### src/rtl/afe_l2_arbiter.sv
// afe_l2_arbiter: round-robin arbiter with burst lock that shares the uDMA
// L2 write port between the readout L2 channels. A single registered output
// beat with valid/ready handshake drives the L2 port at full throughput.
module afe_l2_arbiter #(
  parameter int L2_NUM_CHS     = 8,
  parameter int L2_AWIDTH_NOAL = 12,
  parameter int DATA_WIDTH     = 32,
  parameter int BURST_WIDTH    = 4
) (
  input  logic                                 clk_i,
  input  logic                                 rst_i,
  input  logic [L2_NUM_CHS-1:0]                ch_en_i,
  input  logic [L2_NUM_CHS-1:0]                ch_req_i,
  input  logic [L2_NUM_CHS*L2_AWIDTH_NOAL-1:0] ch_addr_i,
  input  logic [L2_NUM_CHS*DATA_WIDTH-1:0]     ch_data_i,
  input  logic [L2_NUM_CHS*2-1:0]              ch_size_i,
  output logic [L2_NUM_CHS-1:0]                ch_gnt_o,
  input  logic [BURST_WIDTH-1:0]               cfg_burst_i,
  output logic                                 l2_valid_o,
  input  logic                                 l2_ready_i,
  output logic [L2_AWIDTH_NOAL-1:0]            l2_addr_o,
  output logic [DATA_WIDTH-1:0]                l2_data_o,
  output logic [1:0]                           l2_size_o,
  output logic [4:0]                           l2_chid_o,
  output logic                                 busy_o
);

  typedef enum logic {IDLE, LOCKED} state_e;

  state_e                   state_reg, state_next;
  logic [4:0]               owner_reg, owner_next;
  logic [4:0]               rr_ptr_reg, rr_ptr_next;
  logic [BURST_WIDTH-1:0]   beat_cnt_reg, beat_cnt_next;

  logic [L2_AWIDTH_NOAL-1:0] ch_addr_arr [L2_NUM_CHS];
  logic [DATA_WIDTH-1:0]     ch_data_arr [L2_NUM_CHS];
  logic [1:0]                ch_size_arr [L2_NUM_CHS];

  logic [L2_NUM_CHS-1:0]   elig;
  logic                    load;
  logic [BURST_WIDTH-1:0]  eff_burst;
  logic [BURST_WIDTH-1:0]  beat_cnt_inc;
  logic [L2_NUM_CHS-1:0]   owner_oh;
  logic                    owner_elig;
  logic                    owner_en;
  logic                    owner_hit;
  logic [L2_NUM_CHS-1:0]   rot;
  logic [4:0]              rr_off;
  logic [5:0]              rr_sum;
  logic [4:0]              rr_sel;
  logic [4:0]              sel;
  logic [4:0]              sel_ptr_next;
  logic [L2_AWIDTH_NOAL-1:0] sel_addr;
  logic [DATA_WIDTH-1:0]     sel_data;
  logic [1:0]                sel_size;

  // Split the flattened per-channel buses into indexable arrays.
  for (genvar gi = 0; gi < L2_NUM_CHS; gi++) begin : g_unpack
    assign ch_addr_arr[gi] = ch_addr_i[gi*L2_AWIDTH_NOAL +: L2_AWIDTH_NOAL];
    assign ch_data_arr[gi] = ch_data_i[gi*DATA_WIDTH +: DATA_WIDTH];
    assign ch_size_arr[gi] = ch_size_i[gi*2 +: 2];
  end

  assign elig         = ch_req_i & ch_en_i;
  assign load         = (elig != '0) && (!l2_valid_o || l2_ready_i);
  assign eff_burst    = (cfg_burst_i == '0) ? BURST_WIDTH'(1) : cfg_burst_i;
  assign beat_cnt_inc = beat_cnt_reg + BURST_WIDTH'(1);
  assign busy_o       = l2_valid_o || (state_reg == LOCKED);

  // Decode the owner index once so eligibility/enable lookups stay narrow.
  always_comb begin
    owner_oh = '0;
    for (int i = 0; i < L2_NUM_CHS; i++) begin
      if (owner_reg == 5'(i)) owner_oh[i] = 1'b1;
    end
  end

  assign owner_elig = |(elig & owner_oh);
  assign owner_en   = |(ch_en_i & owner_oh);
  assign owner_hit  = (state_reg == LOCKED) && owner_elig && (beat_cnt_reg < eff_burst);

  // Round-robin search: rotate so rr_ptr lands at bit 0, take the first set bit.
  always_comb begin
    rot    = L2_NUM_CHS'({elig, elig} >> rr_ptr_reg);
    rr_off = '0;
    for (int i = L2_NUM_CHS - 1; i >= 0; i--) begin
      if (rot[i]) rr_off = 5'(i);
    end
  end

  assign rr_sum       = {1'b0, rr_ptr_reg} + {1'b0, rr_off};
  assign rr_sel       = (rr_sum >= 6'(L2_NUM_CHS)) ? 5'(rr_sum - 6'(L2_NUM_CHS)) : rr_sum[4:0];
  assign sel          = owner_hit ? owner_reg : rr_sel;
  assign sel_ptr_next = (sel == 5'(L2_NUM_CHS - 1)) ? 5'd0 : sel + 5'd1;

  // One-hot grant pulse and source mux for the selected channel.
  always_comb begin
    ch_gnt_o = '0;
    sel_addr = '0;
    sel_data = '0;
    sel_size = '0;
    for (int i = 0; i < L2_NUM_CHS; i++) begin
      if (sel == 5'(i)) begin
        ch_gnt_o[i] = load;
        sel_addr    = ch_addr_arr[i];
        sel_data    = ch_data_arr[i];
        sel_size    = ch_size_arr[i];
      end
    end
  end

  // Next-state logic: burst lock bookkeeping and round-robin pointer update.
  always_comb begin
    state_next    = state_reg;
    owner_next    = owner_reg;
    rr_ptr_next   = rr_ptr_reg;
    beat_cnt_next = beat_cnt_reg;
    if (load) begin
      if (owner_hit) begin
        beat_cnt_next = beat_cnt_inc;
        if (beat_cnt_inc == eff_burst) state_next = IDLE;
      end else begin
        state_next    = LOCKED;
        owner_next    = sel;
        beat_cnt_next = BURST_WIDTH'(1);
        rr_ptr_next   = sel_ptr_next;
      end
    end else if ((state_reg == LOCKED) && !owner_en) begin
      // Owner was disabled: drop the lock without waiting for a load.
      state_next    = IDLE;
      beat_cnt_next = '0;
    end
  end

  // Arbitration state registers.
  always_ff @(posedge clk_i or posedge rst_i) begin
    if (rst_i) begin
      state_reg    <= IDLE;
      owner_reg    <= '0;
      rr_ptr_reg   <= '0;
      beat_cnt_reg <= '0;
    end else begin
      state_reg    <= state_next;
      owner_reg    <= owner_next;
      rr_ptr_reg   <= rr_ptr_next;
      beat_cnt_reg <= beat_cnt_next;
    end
  end

  // Output beat register: load a new beat, hold under backpressure, drain on ready.
  always_ff @(posedge clk_i or posedge rst_i) begin
    if (rst_i) begin
      l2_valid_o <= 1'b0;
      l2_addr_o  <= '0;
      l2_data_o  <= '0;
      l2_size_o  <= '0;
      l2_chid_o  <= '0;
    end else if (load) begin
      l2_valid_o <= 1'b1;
      l2_addr_o  <= sel_addr;
      l2_data_o  <= sel_data;
      l2_size_o  <= sel_size;
      l2_chid_o  <= sel;
    end else if (l2_ready_i) begin
      l2_valid_o <= 1'b0;
    end
  end

endmodule
### config.mk
export PLATFORM = ihp-sg13g2
export DESIGN_NAME = afe_l2_arbiter
export DESIGN_NICKNAME = d
export VERILOG_FILES = /design/src/rtl/afe_l2_arbiter.sv
export SDC_FILE = /design/constraint.sdc
export NUM_CORES = 1
export LEC_CHECK = 0
export BUFFER_PORTS_ARGS = -buffer_cell sg13g2_buf_2
export CAP_MARGIN = 20
export CORE_MARGIN = 24
export CORE_UTILIZATION = 30
export CTS_BUF_LIST = sg13g2_buf_8
export DETAILED_ROUTE_END_ITERATION = 12
export PLACE_DENSITY = 0.59
export SYNTH_ARGS = -nofsm -noshare
export SYNTH_HDL_FRONTEND = slang
export SYNTH_SLANG_ARGS = --single-unit
### constraint.sdc
create_clock -name clk_i -period 3.15 [get_ports clk_i]
set_input_delay 0 -clock clk_i [delete_from_list [all_inputs] [get_ports clk_i]]
set_output_delay 0 -clock clk_i [all_outputs]
set_load 0.02 [all_outputs]
# --- Yosys cells after proc, flatten, opt, wreduce, memory -nomap -nowiden ---
# Cells that the tools add are included.
classes:
  n_addsub: 4
  magnitude_cmp: 2
  eq_ne: 16
  n_shift: 1
  n_mux: 61
  bitwise: 4
  reduce_logical: 18
ops:
  columns: ["operator", "count"]
  rows:
  - ["32-bit 2-to-1 mux", 8]
  - ["12-bit 2-to-1 mux", 8]
  - ["5-bit 2-to-1 mux", 10]
  - ["5-bit by 3-bit equality test with 1-bit output (second input constant)", 8]
  - ["8-bit AND", 3]
  - ["1-bit 2-to-1 mux", 22]
  - ["5-bit by 2-bit equality test with 1-bit output (second input constant)", 4]
  - ["2-bit 2-to-1 mux", 8]
  - ["4-bit 2-to-1 mux", 4]
  - ["8-bit OR reduction", 2]
  - ["16-bit by 5-bit right shift with 8-bit output", 1]
  - ["5-bit by 1-bit equality test with 1-bit output (second input constant)", 2]
  - ["5-bit zero test", 2]
  - ["8-bit nonzero test", 1]
  - ["5-bit by 5-bit adder with 6-bit output", 1]
  - ["6-bit by 4-bit greater-or-equal comparator with 1-bit output (second input constant)", 1]
  - ["5-bit by 1-bit adder with 5-bit output (second input constant)", 1]
  - ["5-bit by 4-bit subtractor with 5-bit output (second input constant)", 1]
  - ["4-bit by 1-bit adder with 4-bit output (second input constant)", 1]
  - ["4-bit equality test", 1]
  - ["1-bit logical AND", 4]
  - ["4-bit zero test", 1]
  - ["4-bit < comparator", 1]
  - ["2-bit AND reduction", 2]
  - ["other kinds (6)", 9]
totals:
  reg_bits: 67
  in_bits: 391
  elab_cells: 115

# --- Depth between registers and ports, before layout ---
# Gate-level depths: netlist of the first run.
logic_depth:
  depth_word: 23
  depth_mapped: 19
  mapped_depth_nobuf: 12

# --- Worst setup path after synthesis of the first run ---
# Ideal clock, no wire load.
synth_timing:
  path_type: "register to register"
  startpoint: "register rr_ptr_reg[0]"
  endpoint: "register l2_data_o[4]"
  setup_time_ps: 128
  arrival_ps: 2200
  required_ps: 3022
  slack_ps: 822
  path_stages_with_launch: 17
  n_path_buf: 5
  period_less_slack_ps: 2328
  path_cell_list: "dfrbpq_1 > inv_2 > mux4_1 > or2_1 > and3_1 > buf_8 > a221oi_1 > o21ai_1 > buf_2 > nor4_1 > or4_1 > buf_1 > buf_4 > buf_4 > mux2_1 > a221oi_1 > a22oi_1"
synth_between:
  elab_chain_cells: 22
  elab_cells_between_ends: 30
  cone_classes: "add/sub: 2; order compare: 1; eq/ne: 7; shift: 1; mux: 18; reduce/logical: 1"
synth_lines:
  columns: ["item", "line", "text"]
  rows:
  - ["start, declared", "32", "logic [4:0] rr_ptr_reg, rr_ptr_next;"]
  - ["start signal, assigned", "145", "rr_ptr_reg <= rr_ptr_next;"]
  - ["16-bit by 5-bit right shift with 8-bit output", "84", "rot = L2_NUM_CHS'({elig, elig} >> rr_ptr_reg);"]
  - ["3-bit 2-to-1 mux", "87", "if (rot[i]) rr_off = 5'(i);"]
  - ["5-bit 2-to-1 mux (7 in a row)", "87", null]
  - ["5-bit by 5-bit adder with 6-bit output (*)", "91", "assign rr_sum = {1'b0, rr_ptr_reg} + {1'b0, rr_off};"]
  - ["5-bit by 4-bit subtractor with 5-bit output / 6-bit by 4-bit greater-or-equal comparator with 1-bit output (equally long branches)", "92", "assign rr_sel = (rr_sum >= 6'(L2_NUM_CHS)) ? 5'(rr_sum - 6'(L2_NUM_CHS)) : rr_sum[4:0];"]
  - ["5-bit 2-to-1 mux (*)", "92", null]
  - ["5-bit 2-to-1 mux (*)", "93", "assign sel = owner_hit ? owner_reg : rr_sel;"]
  - ["5-bit zero test", "103", "if (sel == 5'(i)) begin"]
  - ["32-bit 2-to-1 mux (7 in a row)", "103", null]
  - ["32-bit 2-to-1 mux (*)", "103", null]
  - ["end signal, assigned", "161", "l2_data_o <= sel_data;"]
  - ["end, declared", "22", "output logic [DATA_WIDTH-1:0] l2_data_o,"]
# Mark *: on every way between the ends. The rest lies on a longest branch, timed or not.
# A chain may end at the register's enable or synchronous reset.

# --- Worst setup path in the final report of the first run ---
layout_timing:
  startpoint: "register rr_ptr_reg[1]"
  endpoint: "register l2_size_o[0]"
layout_between:
  elab_chain_cells: 22
  elab_cells_between_ends: 30
  cone_classes: "add/sub: 2; order compare: 1; eq/ne: 7; shift: 1; mux: 18; reduce/logical: 1"
layout_lines:
  columns: ["item", "line", "text"]
  rows:
  - ["16-bit by 5-bit right shift with 8-bit output", "84", null]
  - ["3-bit 2-to-1 mux", "87", null]
  - ["5-bit 2-to-1 mux (7 in a row)", "87", null]
  - ["5-bit by 5-bit adder with 6-bit output (*)", "91", null]
  - ["5-bit by 4-bit subtractor with 5-bit output / 6-bit by 4-bit greater-or-equal comparator with 1-bit output (equally long branches)", "92", null]
  - ["5-bit 2-to-1 mux (*)", "92", null]
  - ["5-bit 2-to-1 mux (*)", "93", null]
  - ["5-bit zero test", "103", null]
  - ["2-bit 2-to-1 mux (7 in a row)", "103", null]
  - ["2-bit 2-to-1 mux (*)", "103", null]
  - ["end signal, assigned", "162", "l2_size_o <= sel_size;"]
  - ["end, declared", "23", "output logic [1:0] l2_size_o,"]
# Marks and branches as above.

==> impl_metrics.yaml, run 1 <==
min_path:
  hp-class: "in -> reg"
sta:
  holdWs_ps: 16.88
  period_needed_ps: 3025
  drv_fanout: 1
  slew_viol_final: 0
  tightest_slew_ps: 444.5
  hold_viol: 0
  setup_viol: 0
  finalCritPeriodShare_pct: 96.03
  clock.fmax_ghz: 0.3306
  final.setup_skew_ps: 6.186
  slew-limit-headroom_pct: 82.27
logic_synthesis:
  synth.top_cell.area_share_pct: 26.31
  synth_area_leaders: "dfrbpq_1 (26%), mux2_1 (15%), a22oi_1 (8.8%), a221oi_1 (7.3%), a21o_1 (4.8%)"
  synthDistinctLibCells: 36
  yosysMostFrequentCell: "mux2_1"
  synth.cell_area_mm2: 0.01248
  syn_inst: 877
  ys_seq_area_share_pct: 26.31
  ys_ff_latch: 67
  synth_ff_type: "dfrbpq_1"
  yosysWarningCount: 1
  synthTopCellsByCount: "mux2_1 (102), a22oi_1 (101), dfrbpq_1 (67)"
  synth_top_cell_by_area: "dfrbpq_1"
  postSynthAreaPerCell_um2: 14.23
  syn_nets: 1268
placed_design:
  place.gp.congestion: 0.6468
  hpwl_um: 48720
  io_buffers: 451
cells_and_area:
  fillers: 2605
  drive_gt1_share_pct: 34.76
  area_delta_synth_final_pct: 40.85
  multi_input_area_mm2: 0.007905
  largest_reg_flops: 32
  antenna_cells: 0
  post-route-util_pct: 43.11
  regArea_mm2: 0.003282
  top_register: "l2_data_o"
  reg_top3: "l2_data_o x32, l2_addr_o x12"
  nets: 1801
status:
  violations: "fanout limit"
  status: "finished, violations left"
global_routing:
  overflow: 0
  track_usage_pct: 11.12
  grt_pass1_wl_um: 76690
  grt_pass1_vias: 9684
  grt_start_max_net_pins: 17
  grt_antenna_before_repair: 0
detailed_routing:
  drt_iter0_drc: 713
  drtAntennaViolNets: 0
  drt_wl_total_um: 56470
  first_pass_iters: 5
  drt-metal2-wl_um: 28080
  route.metal4.wl_um: 2839
  wl_metal3_um: 25510
  wl_per_cell_um: 39.74
  viasPerCell: 6.514
  vias: 9257
  route.detailed.drc: 0
clock_tree:
  clk_latency_ps: 230
  clk_transition_reported_paths_ps: 30
  cts_sinks: 67
  cts_made_buffers: 17
  cts_tree: "built"
  cts_root_buf: "buf_8"
  htree_levels: 4
  ctsLongestPathBuffers: 2
floorplan:
  nWellTaps: 0
  row_count: 53
  die_h_um: 252.0
  coreArea_mm2: 0.04077
  start_util_pct: 30.61
  ios: 452
  die_w_um: 252.0
  die-area_mm2: 0.06348
setup_path:
  end_kind: "register"
  start_kind: "register"
  worstSetupPathType: "reg -> reg"
  regToRegSetupSlack_ps: 130
  cp.arrival_ps: 3130
  cp_max_fo: 8
  cp.required_ps: 3260
run:
  drv_cap: 0
## worst paths after layout
path,from,to,depth (start not counted)
hold reg to reg,l2_chid_o[2],l2_chid_o[2],2
setup reg to reg,rr_ptr_reg[1],l2_size_o[0],15
setup / recovery,rr_ptr_reg[1],l2_size_o[0],15
hold / removal,ch_data_i[10],l2_data_o[10],3
max in group asynchronous,rst_i,l2_data_o[20],5
min in group asynchronous,rst_i,l2_addr_o[9],2
## cell families after synthesis
kind of cell | share of synthesized area [%]
and+or+nand+nor | 17.70
DFF | 26.31
muxes | 17.89
buffers and inverters | 10.49
xor gates and xnor gates | 0.8144
AOI/OAI and AO/OA | 26.80
## worst max-delay path, cell delays in order (launching register included)
cell	delay (ps)
dfrbpq_1	310
buf_1	250
nor2b_1	90
a22oi_1	120
nand2_1	80
a221oi_1	310
o21ai_1	140
or2_1	160
a221oi_1	280
or4_1	330
buf_4	200
buf_1	190
mux2_1	200
nand2_1	40
and4_1	140
a22oi_1	50
## routing by layer
metal	vias up	part of all wire [%]	GRT usage (%)
Metal1	4409	-	-
Metal2	4500	50	26.28
Metal3	343	45	18.45
Metal4	5	5.0	0.6177
Metal5	-	0.064	0
## cells in the final DEF (no fill, tap or decap)
master	count
or2_1	7
buf_4	2
inv_1	75
nand2_1	54
a21oi_1	32
nand2b_1	5
and4_1	5
a22oi_1	101
or4_1	3
nor2b_1	9
inv_8	1
a221oi_1	63
inv_2	2
dlygate4sd3_1	28
mux2_1	102
and3_1	5
and2_1	41
nand3_1	23
buf_8	20
mux4_1	10
nor4_2	2
a21o_2	1
buf_2	459
nand4_1	5
a21oi_2	2
a21o_1	46
nor4_1	13
buf_1	114
nand3b_1	8
nor2_2	3
or3_1	5
nor3_2	2
dfrbpq_1	67
nor2_1	39
xnor2_1	7
nor3_1	14
o21ai_1	46
## through the flow
step	setup WS, ps	setup TNS [ps]	std cells	area (um2)
final	125.1	0	1421	17580
after global routing	-48.84	-239.1	1421	17580
after CTS	175.8	0	1412	17470
after detailed placement	181.7	0	1355	16550
after global placement	209.9	0	1355	16550
after floorplan	822.0	0	877	12480
## cell type report
type | count | share of cell area (%)
Sequential cell | 67 | 18.67
Clock inverter | 13 | 0.4026
Inverter | 65 | 2.106
Timing Repair Buffer | 606 | 31.56
Multi-Input combinational cell | 653 | 44.97
Clock buffer | 17 | 2.281
## timing repair
item,in CTS,in global routing
endpoints found under the hold margin,25,1
resized for setup,0,5
hold buffers,27,1
endpoints found under the setup margin,0,47
setup buffers,0,8
Power of run 1 is left out: the tool's default activity adds up to more than one toggle a clock period on the data nets, which glitch-free logic cannot reach.
==> inputs of run 2 (changes only) <==
--- a/config.mk
+++ b/config.mk
@@ -8,10 +8,10 @@
 export BUFFER_PORTS_ARGS = -buffer_cell sg13g2_buf_2
 export CAP_MARGIN = 20
 export CORE_MARGIN = 24
-export CORE_UTILIZATION = 30
+export CORE_UTILIZATION = 42
 export CTS_BUF_LIST = sg13g2_buf_8
 export DETAILED_ROUTE_END_ITERATION = 12
-export PLACE_DENSITY = 0.59
+export PLACE_DENSITY = 0.78
 export SYNTH_ARGS = -nofsm -noshare
 export SYNTH_HDL_FRONTEND = slang
 export SYNTH_SLANG_ARGS = --single-unit
==> impl_metrics.yaml, run 2 (same netlist as run 1, synthesis figures left out) <==
sta:
  hold_viol: 0
  clock.fmax_ghz: 0.3378
  setup_viol: 0
  tightest_slew_ps: 397.0
  slew-limit-headroom_pct: 84.17
  finalSetupTns_ps: 0
  drv_fanout: 1
  rsz0062_at_grt: "false"
  period_needed_ps: 2960
  final.setup_skew_ps: 3.234
  slew_viol_final: 0
  finalCritPeriodShare_pct: 93.97
floorplan:
  die-area_mm2: 0.04857
  row_count: 44
  ios: 452
  die_h_um: 220.4
  coreArea_mm2: 0.02866
  start_util_pct: 43.54
  nWellTaps: 0
  die_w_um: 220.4
clock_tree:
  clk_transition_reported_paths_ps: 30
  cts_sinks: 67
  cts_root_buf: "buf_8"
  cts_setup_buffers: 0
  ctsLongestPathBuffers: 2
  htree_levels: 4
  cts_tree: "built"
  clk_latency_ps: 230
  cts_made_buffers: 17
cells_and_area:
  top_register: "l2_data_o"
  drive_gt1_share_pct: 35.10
  multi_input_area_mm2: 0.007893
  area_delta_synth_final_pct: 37.83
  fillers: 1583
  design_area_mm2: 0.01720
  largest_reg_flops: 32
  reg_top3: "l2_data_o x32, l2_addr_o x12"
  antenna_cells: 0
  regArea_mm2: 0.003284
  finalNonFillerCells: 1399
  layout_commonest_cell: "buf_2"
  nets: 1779
  final_cell_mix: "buf_2 (461), buf_1 (111), mux2_1 (102)"
placed_design:
  place_inst: 1358
  io_buffers: 451
  hpwl_um: 47370
  place.gp.congestion: 0.6782
  dpl_cell_area_mm2: 0.01654
setup_path:
  cp-startpoint: "rr_ptr_reg[0]"
  cp.arrival_ps: 3040
  cp_max_fo: 8
  critPathSlowestCell: "o21ai_1"
  rr_endpoint: "l2_data_o[5]"
  worstRegToRegCells: 15
  r2r-start: "rr_ptr_reg[0]"
  worstSetupPathType: "reg -> reg"
  worstPathCellList: "buf_1, buf_1, mux4_1, nand2_1, a221oi_1, a221oi_1, o21ai_1, nor4_1, or4_1, buf_2, nor2_1, buf_1, and2_1, nor4_1, a22oi_1"
  cpPeakStageDelay_ps: 280
  start_kind: "register"
  regToRegSetupSlack_ps: 190
  cp.required_ps: 3230
  end_kind: "register"
  cp_common_cell: "buf_1"
detailed_routing:
  wl_metal3_um: 25080
  drtAntennaViolNets: 0
  drt-metal2-wl_um: 25430
  drt_iter0_drc: 695
  viasPerCell: 6.722
  route.metal4.wl_um: 3783
  first_pass_iters: 5
  drt_wl_total_um: 54360
  vias: 9404
  route.detailed.drc: 0
  wl_per_cell_um: 38.85
  top_layer: "Metal5"
global_routing:
  grt_start_max_net_pins: 17
  grt_pass1_vias: 9155
  overflow: 0
  grt_pass1_wl_um: 74110
  grt_antenna_before_repair: 0
  track_usage_pct: 14.09
min_path:
  hold_path_end: "l2_data_o[12]"
  hp-class: "in -> reg"
  worstHoldPathCells: 3
  min_from: "ch_data_i[236]"
status:
  status: "finished, violations left"
  violations: "fanout limit"
run:
  drv_cap: 0
run 2: final cells by class:
| class | instances | share of cell area [%] |
|---|---|---|
| clock buffer | 17 | 2.331 |
| clock inverter | 13 | 0.4114 |
| timing repair buffer | 584 | 30.13 |
| sequential | 67 | 19.09 |
| inverter | 65 | 2.152 |
| multi-input combinational | 653 | 45.89 |
run 2: stage by stage:
step	hold WS, ps	setup WS, ps	utilization (%)
3_5_place_dp	228.0	199.6	57.72
4_1_cts	0.7746	208.9	59.82
3_3_place_gp	226.4	307.8	57.72
2_1_floorplan	146.2	822.0	-
5_1_grt	0.2462	0.9941	60.02
6_report	17.45	189.8	60.02
run 2: worst max-delay path by stage:
| stage | depth (start not counted) | endpoint | slack [ps] |
|---|---|---|---|
| 3_5_place_dp | 14 | l2_addr_o[11] | 200 |
| 5_1_grt | 15 | l2_data_o[13] | 1 |
| 3_3_place_gp | 14 | l2_addr_o[11] | 310 |
| 2_1_floorplan | 16 | l2_data_o[4] | 820 |
| 6_report | 15 | l2_data_o[5] | 190 |
| 4_1_cts | 14 | l2_addr_o[11] | 210 |
run 2: critical path, delay by kind of cell, from the launching register on:
family,cells,cell delay [ps]
AOI/OAI and AO/OA,4,830
DFF,1,190
buffers and inverters,4,710
muxes,1,200
and+or+nand+nor,6,880
run 2: metal layers:
| metal | GRT usage [%] | vias to the layer above |
|---|---|---|
| Metal5 | 0 | - |
| Metal4 | 0.6281 | 12 |
| Metal3 | 23.35 | 538 |
| Metal2 | 33.51 | 4485 |
| Metal1 | - | 4369 |
run 2: timing repair:
item	in CTS	in global routing
endpoints found under the hold margin	8	3
setup endpoints to repair	0	21
gates resized for setup	0	3
hold buffers	8	3
Power of run 2 is left out for the same reason.
==> inputs of run 3 (changes only) <==
--- a/config.mk
+++ b/config.mk
@@ -5,13 +5,14 @@
 export SDC_FILE = /design/constraint.sdc
 export NUM_CORES = 1
 export LEC_CHECK = 0
+export ABC_AREA = 1
 export BUFFER_PORTS_ARGS = -buffer_cell sg13g2_buf_2
 export CAP_MARGIN = 20
 export CORE_MARGIN = 24
 export CORE_UTILIZATION = 42
 export CTS_BUF_LIST = sg13g2_buf_8
 export DETAILED_ROUTE_END_ITERATION = 12
-export PLACE_DENSITY = 0.78
+export PLACE_DENSITY = 0.76
 export SYNTH_ARGS = -nofsm -noshare
 export SYNTH_HDL_FRONTEND = slang
 export SYNTH_SLANG_ARGS = --single-unit
==> impl_metrics.yaml, run 3 <==
logic_synthesis:
  syn_nets: 1709
  ys_ff_latch: 67
  ys_seq_area_share_pct: 23.68
  synthDistinctLibCells: 31
  yosysWarningCount: 1
  synth_ff_type: "dfrbpq_1"
  synth.cell_area_mm2: 0.01386
  synthTopCellsByCount: "nand3_1 (196), inv_1 (162), nor2_1 (162), nor3_1 (162), nand2_1 (152)"
  synth.top_cell.area_share_pct: 23.68
  postSynthAreaPerCell_um2: 10.52
  syn_inst: 1318
  yosysMostFrequentCell: "nand3_1"
  synth_top_cell_by_area: "dfrbpq_1"
  synth_area_leaders: "dfrbpq_1 (24%), nand3_1 (13%), nor3_1 (11%), nor2_1 (8.5%), nor2b_1 (8.4%)"
clock_tree:
  clk_latency_ps: 230
  cts_made_buffers: 17
  htree_levels: 4
  cts_tree: "built"
  cts_sinks: 67
  cts_root_buf: "buf_8"
  clk_transition_reported_paths_ps: 30
  ctsLongestPathBuffers: 2
cells_and_area:
  final_cell_mix: "buf_2 (459), nand3_1 (196), inv_1 (175)"
  drive_gt1_share_pct: 27.76
  layout_commonest_cell: "buf_2"
  antenna_cells: 0
  top_register: "l2_data_o"
  nets: 2253
  area_delta_synth_final_pct: 35.56
  reg_top3: "l2_data_o x32, l2_addr_o x12"
  largest_reg_flops: 32
  design_area_mm2: 0.01879
detailed_routing:
  drt_iter0_drc: 674
  drtAntennaViolNets: 0
  first_pass_iters: 5
  wl_per_cell_um: 30.07
  route.detailed.drc: 0
  vias: 10790
  drt_wl_total_um: 56320
  viasPerCell: 5.762
floorplan:
  nWellTaps: 0
  die_h_um: 229.7
  start_util_pct: 43.01
  coreArea_mm2: 0.03223
  row_count: 47
  die-area_mm2: 0.05276
  ios: 452
  die_w_um: 229.7
setup_path:
  end_kind: "register"
  start_kind: "register"
  worstSetupPathType: "reg -> reg"
  cp.arrival_ps: 2970
  cp_max_fo: 8
  cp.required_ps: 3250
sta:
  finalSetupTns_ps: 0
  final.setup_skew_ps: 5.539
  slew-limit-headroom_pct: 86.83
  hold_viol: 0
  period_needed_ps: 2867
  tightest_slew_ps: 330.1
  finalCritPeriodShare_pct: 91.00
  slew_viol_final: 0
  clock.fmax_ghz: 0.3488
  setup_viol: 0
  drv_fanout: 1
  rsz0062_at_grt: "true"
global_routing:
  overflow: 0
  grt_pass1_vias: 10660
  metal2_usage_pct: 31.91
  top_usage_layer: "Metal2"
  track_usage_pct: 13.58
  grtUsagemetal3_pct: 22.94
  grt_start_max_net_pins: 17
  grt_use_metal4_pct: 0.2764
  grt_pass1_wl_um: 79030
  grt_antenna_before_repair: 0
run:
  drv_cap: 0
placed_design:
  dpl_cell_area_mm2: 0.01810
  io_buffers: 451
  place.gp.congestion: 0.6528
  hpwl_um: 48770
status:
  status: "finished, violations left"
  violations: "fanout limit"
min_path:
  hp-class: "in -> reg"
run 3: cell count changes after synthesis, moves of 96 or more:
cell / previous run / this run
mux2_1: 102 / 1
nand2_1: 54 / 152
nor2_1: 40 / 162
nor2b_1: 9 / 129
nor3_1: 14 / 162
a22oi_1: 101 / 5
nand3_1: 23 / 196
inv_1: 62 / 162
run 3: cells by family (layout without fill, tap and decap cells):
group | after synthesis | after routing | synth area share [%]
simple gates | 922 | 922 | 57.44
buf+inv | 260 | 815 | 13.62
flops | 67 | 67 | 23.68
compound gates | 57 | 57 | 3.977
xor+xnor | 11 | 11 | 1.152
mux | 1 | 1 | 0.1309
run 3: final timing paths:
path / startpoint / to / slack (ps) / depth (start not counted)
setup reg to reg: rr_ptr_reg[0] / l2_addr_o[10] / 280 / 27
hold reg to reg: l2_data_o[8] / l2_data_o[8] / 300 / 2
max in group asynchronous: rst_i / l2_size_o[0] / 2250 / 5
min in group asynchronous: rst_i / l2_data_o[7] / 90 / 2
hold / removal: ch_data_i[99] / l2_data_o[3] / 60 / 5
setup / recovery: rr_ptr_reg[0] / l2_addr_o[10] / 280 / 27
run 3: what timing repair did:
action	4_1_cts	5_1_grt
endpoints found under the setup margin	0	27
resized for setup	0	1
hold buffers	1	0
setup buffers	0	22
endpoints found under the hold margin	1	0
run 3: layout make-up:
class | instances | area, um2
clock inverters | 13 | 70.76
clock buffers | 17 | 401.0
repair buffers | 615 | 5392
flip-flops and latches | 67 | 3282
multi-input cells | 991 | 8693
inverters | 170 | 954.4
fillers | 1982 | 13440
run 3: metal layers:
metal   vias up  wire (um)
Metal4        9       2523
Metal2     4968      26830
Metal1     5413          -
Metal3      403      26800
Metal5        -        170
run 3: metrics by stage:
| step | hold slack [ps] | util [%] | worst slack, ps | cells |
|---|---|---|---|---|
| after floorplan | 141.5 | - | 1069 | 1318 |
| after global placement | 229.8 | 56.14 | 419.1 | 1820 |
| after detailed placement | 232.3 | 56.14 | 292.5 | 1820 |
| after CTS | 46.72 | 57.65 | 192.3 | 1851 |
| after global routing | 56.98 | 58.30 | -2.668 | 1873 |
| final | 57.72 | 58.30 | 283.4 | 1873 |
run 3: worst max-delay path, cell delays in order (launching register included):
cell and delay, ps:
dfrbpq_1 270, inv_8 40, buf_1 140, nand3_1 70
buf_2 100, inv_2 40, nand2_1 40, nand2_1 80
nand2_1 50, nand3_1 100, nand2_2 50, nand2_2 60
o21ai_1 130, nand2_1 110, xnor2_1 140, nand2_2 70
nand2_1 70, nand2_1 50, nand3_1 90, nand2_1 80
buf_1 120, buf_1 170, buf_1 180, buf_1 180
nand4_1 140, nand3_1 80, nor2_1 50, a21oi_1 70
Power of run 3 is left out for the same reason.
